--- src/rtl/ws2812_ctrl.sv ---
// WS2812 single-wire serialiser: pulls 24-bit GRB pixels from the select stage one at a time
// and drives MSB-first pulse-width-coded bits, followed by a low latch gap after each frame.
module ws2812_ctrl #(
  parameter int unsigned PIX_NUM    = 64,
  parameter int unsigned T_BIT      = 63,
  parameter int unsigned T0H        = 20,
  parameter int unsigned T1H        = 40,
  parameter int unsigned RST_CYCLES = 15000
) (
  input  logic        sys_clk,
  input  logic        sys_rst,
  input  logic        ws2812_start,
  input  logic [23:0] cfg_data,
  output logic        cfg_start,
  output logic        dout,
  output logic        busy
);

  localparam int unsigned BW = $clog2(T_BIT + 1);
  localparam int unsigned PW = (PIX_NUM > 1) ? $clog2(PIX_NUM) : 1;
  localparam int unsigned GW = (RST_CYCLES > 1) ? $clog2(RST_CYCLES) : 1;

  localparam logic [BW-1:0] BitLast = BW'(T_BIT - 1);
  localparam logic [BW-1:0] Hi0     = BW'(T0H);
  localparam logic [BW-1:0] Hi1     = BW'(T1H);
  localparam logic [PW-1:0] PixLast = PW'(PIX_NUM - 1);
  localparam logic [GW-1:0] GapLast = GW'(RST_CYCLES - 1);
  localparam logic [4:0]    IdxLast = 5'd23;

  typedef enum logic [1:0] {StIdle, StLoad, StSend, StGap} state_e;

  state_e        state_q, state_d;
  logic [BW-1:0] bit_cnt_q, bit_cnt_d;
  logic [4:0]    bit_idx_q, bit_idx_d;
  logic [PW-1:0] pix_cnt_q, pix_cnt_d;
  logic [GW-1:0] gap_cnt_q, gap_cnt_d;
  logic [23:0]   shreg_q, shreg_d;
  logic          pend_q, pend_d;
  logic          dout_q, dout_d;
  logic          cfg_start_q, cfg_start_d;
  logic [BW-1:0] hi_thr;

  assign hi_thr = shreg_q[23] ? Hi1 : Hi0;

  // dout_d is the level for the counter value of the *next* cycle, so the registered
  // output lines up with the SEND counter instead of lagging it.
  always_comb begin
    state_d     = state_q;
    bit_cnt_d   = bit_cnt_q;
    bit_idx_d   = bit_idx_q;
    pix_cnt_d   = pix_cnt_q;
    gap_cnt_d   = gap_cnt_q;
    shreg_d     = shreg_q;
    pend_d      = pend_q;
    dout_d      = 1'b0;
    cfg_start_d = (state_q == StLoad);

    if (ws2812_start && (state_q != StIdle)) begin
      pend_d = 1'b1;
    end

    unique case (state_q)
      StIdle: begin
        if (ws2812_start) begin
          state_d   = StLoad;
          pix_cnt_d = '0;
        end
      end
      StLoad: begin
        state_d   = StSend;
        shreg_d   = cfg_data;
        bit_cnt_d = '0;
        bit_idx_d = '0;
        dout_d    = 1'b1;  // counter 0 is below either high time
      end
      StSend: begin
        if (bit_cnt_q == BitLast) begin
          bit_cnt_d = '0;
          shreg_d   = {shreg_q[22:0], 1'b0};
          if (bit_idx_q == IdxLast) begin
            bit_idx_d = '0;
            if (pix_cnt_q == PixLast) begin
              state_d   = StGap;
              gap_cnt_d = '0;
            end else begin
              state_d   = StLoad;
              pix_cnt_d = pix_cnt_q + 1'b1;
            end
          end else begin
            bit_idx_d = bit_idx_q + 1'b1;
            dout_d    = 1'b1;
          end
        end else begin
          bit_cnt_d = bit_cnt_q + 1'b1;
          dout_d    = (bit_cnt_d < hi_thr);
        end
      end
      StGap: begin
        if (gap_cnt_q == GapLast) begin
          gap_cnt_d = '0;
          // a request landing on the very last gap cycle is honoured rather than lost
          if (pend_q || ws2812_start) begin
            state_d   = StLoad;
            pix_cnt_d = '0;
            pend_d    = 1'b0;
          end else begin
            state_d = StIdle;
          end
        end else begin
          gap_cnt_d = gap_cnt_q + 1'b1;
        end
      end
      default: state_d = StIdle;
    endcase
  end

  always_ff @(posedge sys_clk) begin
    if (sys_rst) begin
      state_q     <= StIdle;
      bit_cnt_q   <= '0;
      bit_idx_q   <= '0;
      pix_cnt_q   <= '0;
      gap_cnt_q   <= '0;
      shreg_q     <= '0;
      pend_q      <= 1'b0;
      dout_q      <= 1'b0;
      cfg_start_q <= 1'b0;
    end else begin
      state_q     <= state_d;
      bit_cnt_q   <= bit_cnt_d;
      bit_idx_q   <= bit_idx_d;
      pix_cnt_q   <= pix_cnt_d;
      gap_cnt_q   <= gap_cnt_d;
      shreg_q     <= shreg_d;
      pend_q      <= pend_d;
      dout_q      <= dout_d;
      cfg_start_q <= cfg_start_d;
    end
  end

  assign dout      = dout_q;
  assign cfg_start = cfg_start_q;
  assign busy      = (state_q != StIdle);

endmodule

--- config.mk ---
export PLATFORM = asap7
export DESIGN_NAME = ws2812_ctrl
export DESIGN_NICKNAME = d
export VERILOG_FILES = /design/src/rtl/ws2812_ctrl.sv
export SDC_FILE = /design/constraint.sdc
export NUM_CORES = 1
export LEC_CHECK = 0
export BUFFER_PORTS_ARGS = -buffer_cell BUFx2_ASAP7_75t_R
export CAP_MARGIN = 20
export CORE_MARGIN = 1
export CORE_UTILIZATION = 39
export CORNER = BC
export CTS_BUF_LIST = BUFx2_ASAP7_75t_R
export DETAILED_ROUTE_END_ITERATION = 8
export SETUP_SLACK_MARGIN = 30.0
export SYNTH_ARGS = -nofsm -noshare
export SYNTH_HDL_FRONTEND = slang
export SYNTH_SLANG_ARGS = --single-unit
export TNS_END_PERCENT = 20
--- constraint.sdc ---
# times in ps, capacitances in fF
create_clock -name sys_clk -period 460 [get_ports sys_clk]
set_input_delay 23 -clock sys_clk [delete_from_list [all_inputs] [get_ports sys_clk]]
set_output_delay 23 -clock sys_clk [all_outputs]
set_load 1 [all_outputs]
Yosys cells after proc, flatten, opt, wreduce, memory -nomap -nowiden
Index checks and enable logic that the tools add are counted.

storage, ports and cells
  flip-flop bits (word level) = 60
  input port bits = 27
  logic and storage cells = 73
  output and inout port bits = 3

cells by class
  equality and inequality tests = 14
  mux-type cells = 34
  add/sub/neg operators = 4
  reduce and logical (&&, ||, !) cells = 11
  $lt $le $gt $ge = 1

operators by type and width
  operator               count
  $mux 14                4
  $mux 6                 8
  $pmux 24 s2            1
  $pmux 14 s2            1
  $mux 24                1
  $pmux 6 s3             1
  $add 14x1->14 const B  1
  $eq 14x14->1 const B   1
  $ne 2x2->1 const B     7
  $add 6x1->6 const B    2
  $eq 6x6->1 const B     2
  $pmux 6 s2             1
  $mux 2                 5
  $mux 5                 2
  $pmux 5 s2             1
  $pmux 2 s4             1
  $reduce_and 4->1       2
  $mux 1                 7
  $reduce_and 7->1       1
  $lt 6x6->1             1
  $reduce_bool 2->1      3
  $add 5x1->5 const B    1
  $eq 5x5->1 const B     1
  $eq 2x2->1 const B     2
  7 further kinds        7

Logic depth before layout (Yosys ltp)
  depth after elaboration = 6
  mapped depth = 8
  mapped depth without buffers = 6

Least setup slack after synthesis
OpenSTA, ideal clock, no wires.

  kind = register to register
  start point = register bit_cnt_q[3]
  end point = register gap_cnt_q[3]
  library setup time = 15.0 ps
  data required time = 445.0 ps
  period minus slack after synthesis = 236.6 ps
  slack = 223.4 ps
  arrival time = 221.6 ps
  cell stages (with the launch flop) = 8
  buffers on the path = 1
  path through = DFFHQNx1 -> OR4x1 -> OR3x1 -> BUFx3 -> OA31x2 -> OR5x1 -> XOR2x2 -> AND2x2

on the way
  cells in the longest elaborated chain, start to end = 3

ends and longest elaborated chain
  item                               line  RTL
  start, declared                    33    logic [BW-1:0] bit_cnt_q, bit_cnt_d;
  start signal, assigned             130   bit_cnt_q <= bit_cnt_d;
  $eq 6x6->1                         77    if (bit_cnt_q == BitLast) begin
  $ne 2x2->1 (no source line)        n/a
  $reduce_and 4->1 (no source line)  n/a
  end signal, assigned               133   gap_cnt_q <= gap_cnt_d;
  end, declared                      36    logic [GW-1:0] gap_cnt_q, gap_cnt_d;

Every way passes these cells.
A chain may end at the register's enable or synchronous reset.

Final worst setup path
  start point = register state_q[1]
  end point = register bit_idx_q[3]

on the way
  cells in the longest elaborated chain, start to end = 3
  elaborated cells on any way between the ends = 6
  those cells by class = eq/ne (3); mux (1); reduce/logical (2)

ends and longest elaborated chain
  item                                                                     line  RTL
  start, declared                                                          32    state_e state_q, state_d;
  start signal, assigned                                                   119   state_q <= StIdle;
  start signal, assigned                                                   129   state_q <= state_d;
  $eq 2x2->1 / $eq 2x1->1 (equally long branches)                          62    unique case (state_q)
  $ne 2x2->1 (no source line) / $reduce_bool 2->1 (equally long branches)  n/a
  $reduce_and 2->1 (no source line)                                        n/a
  end signal, assigned                                                     131   bit_idx_q <= bit_idx_d;
  end, declared                                                            34    logic [4:0] bit_idx_q, bit_idx_d;

Several ways; a longest one is shown, not always the timed one.

==> flow_metrics.py <==
metrics = {
    "critical_path": {
        "crit_required_ps": 497,
        "r2r_slack_ps": 166,
        "cp_max_fo": 54,
        "cp-end-kind": "flop",
        "crit_type": "flop to flop",
        "rr_worst_depth": 8,
        "reg2reg_to": "bit_idx_q[3]",
        "arrival_ps": 331,
        "rr_startpoint": "state_q[1]",
        "start_kind": "flop",
    },
    "synthesis": {
        "synth_cells": 334,
        "synth-seq-cells": 60,
        "syn_nets": 361,
        "ys_types": 35,
        "synth_top_cell_by_area": "DFFHQNx1",
        "synth_top_area_frac": 0.392,
        "post_synth.cell_area_avg_um2": 0.134,
        "async_flop_share": 0,
        "synth_warnings": 1,
        "seq_area_frac_synth": 0.392,
        "syn-cell-area_um2": 44.6,
        "synth_area_leaders": "DFFHQNx1, OA21x2, NAND2x1, OAI22x1, OR3x1",
        "synthFlopType": "DFFHQNx1",
    },
    "clocking": {
        "clock_latency_ps": 46,
        "cts_made_buffers": 9,
        "cts_tree": "built",
        "cts_max_level": 3,
        "post-cts-setup-buffer-count": 0,
        "cts-resized-gates": 0,
        "clock_sinks": 60,
        "cts_hold_buf": 1,
        "cts_root_buf": "BUFx2",
        "clock_path_buffers": 2,
        "clkTransAtPathRegs_ps": 25,
    },
    "sta": {
        "rsz0062_at_grt": "false",
        "slew_headroom": 0.331,
        "maxSlewViolCount": 0,
        "max_freq_ghz": 3.40,
        "fin_tns_setup_ps": 0,
        "setup_viol": 0,
        "hold_viol": 0,
        "tightest_slew_ps": 214,
        "hold_ws_ps": 2.26,
        "period_minus_slack_ps": 294,
        "timing.final.crit_share": 0.639,
        "skew_ps": 4.50,
    },
    "route": {
        "vias_per_cell": 6.86,
        "vias": 3038,
        "drt_pass1_iterations": 3,
        "wl_um": 761,
        "final_antenna_net_count": 0,
        "drcViolationCount": 0,
        "first_iter_violations": 100,
        "avgRoutedWirePerCell_um": 1.72,
    },
    "worst_hold_path": {
        "whs_endpoint": "shreg_q[8]",
        "whs_path_depth": 4,
        "hp-class": "input pin to flop",
        "worstHoldStart": "cfg_data[8]",
    },
    "grt": {
        "grt_pass1_vias": 2863,
        "grt_first_pass_wirelength_um": 1290,
        "grt_use_total": 0.0594,
        "grt_max_degree": 55,
        "gr-total-overflow": 0,
    },
    "floorplan": {
        "die-area_um2": 161,
        "coreArea_um2": 112,
        "io_pins": 30,
        "initial_core_util": 0.398,
        "fp-row-count": 39,
        "die_w_um": 12.7,
        "die_y_um": 12.7,
    },
    "final_layout": {
        "drive_gt1_frac": 0.334,
        "syn2layout_area_growth_pct": 9.87,
        "final_util": 0.438,
        "final_nets": 387,
        "final_cells": 443,
        "n_antenna_cell": 0,
    },
    "place": {
        "dpl.cell_count": 424,
        "dp.final_hpwl_um": 514,
        "place_congestion": 0.514,
        "io_buffers": 29,
    },
    "job": {
        "maxCapViolCount": 0,
    },
    "power": {
        "ir_worst_vdd_mv": 2.81,
        "leakage_nw": 27.8,
        "power.density_mw_per_mm2": 10500,
    },
    "run_status": {
        "outcome": "completed",
    },
}
## final cells by class
class                           instances  area [um^2]
Inverter                               26         1.20
Multi-Input combinational cell        229         24.4
Clock buffer                           10        0.729
Clock inverter                          6        0.394
Tap cell                               78         2.27
Fill cell                             596         63.0
Timing Repair Buffer                   34         2.51
Sequential cell                        60         17.5
## critical path, stage by stage, from the launching register on
cell and delay (ps):
DFFHQNx1 81, INVx3 18, NAND2x1 10, BUFx3 43, OAI21x1 38, NAND2x1 9
BUFx3 38, OA33x2 35, INVx1 7
## cells by family (layout without fill, tap and decap cells)
family	Yosys count	in the layout	synth area share
DFF	60	60	0.392
buffers and inverters	45	76	0.0604
and+or+nand+nor	121	121	0.253
xor gates and xnor gates	2	2	0.00719
AOI/OAI and AO/OA	106	106	0.288
## power breakdown
part	internal, mW	switching, mW	total (mW)	leakage [nW]
combinational	0.0648	0.0919	0.157	17.2
clock	0.0339	0.0746	0.108	0.680
sequential	0.228	0.0204	0.248	9.86
## stage by stage
step / setup slack (ps) / area (um^2) / power [mW]
after CTS: 157 / 48.9 / 0.516
after detailed placement: 154 / 47.7 / 0.412
after global routing: 146 / 49.0 / 0.531
after floorplan: 223 / 44.6 / 0.396
after global placement: 158 / 47.7 / 0.412
final: 166 / 49.0 / 0.513
## metal layers
layer  global-route usage  wire, um
M2                  0.140       340
M7                      0         0
M3                  0.113       355
M4                 0.0208        48
M6                      0         0
M5                 0.0169        15
## placed cells by master (no fill, tap or decap), types with 6 or more instances in the layout
cell      Yosys  routed
DFFHQNx1     60      60
OA211x2       8       8
NOR2x1        9       9
AND3x1       15      15
BUFx2        15      42
OR3x1        20      20
OAI22x1      23      23
OR2x2         6       6
NAND2x1      42      42
OAI21x1       7       7
OA21x2       41      41
INVx1        24      24
OR4x1         9       9
AO21x1       11      11
## worst max-delay path by stage
stage / start / to / slack, ps
after detailed placement: state_q[1] / bit_idx_q[3] / 154
after global routing: state_q[1] / bit_idx_q[3] / 146
after floorplan: bit_cnt_q[3] / gap_cnt_q[3] / 223
after CTS: state_q[1] / bit_idx_q[3] / 157
final: state_q[1] / bit_idx_q[3] / 166
after global placement: state_q[1] / bit_idx_q[3] / 158
## sequential cells by signal, summed over array words and instances, names as in the netlist
name,count
bit_cnt_q,6
bit_idx_q,5
cfg_start,1
dout,1
gap_cnt_q,14
pend_q,1
pix_cnt_q,6
shreg_q,24
state_q,2
## synthesized netlist by cell type, types with 6 or more instances
library cell	instances
DFFHQNx1	60
NAND2x1	42
OA21x2	41
INVx1	24
OAI22x1	23
OR3x1	20
AND3x1	15
BUFx2	15
AO21x1	11
NOR2x1	9
OR4x1	9
OA211x2	8
OAI21x1	7
OR2x2	6
Note: power is estimated with default switching activity, not from simulation.
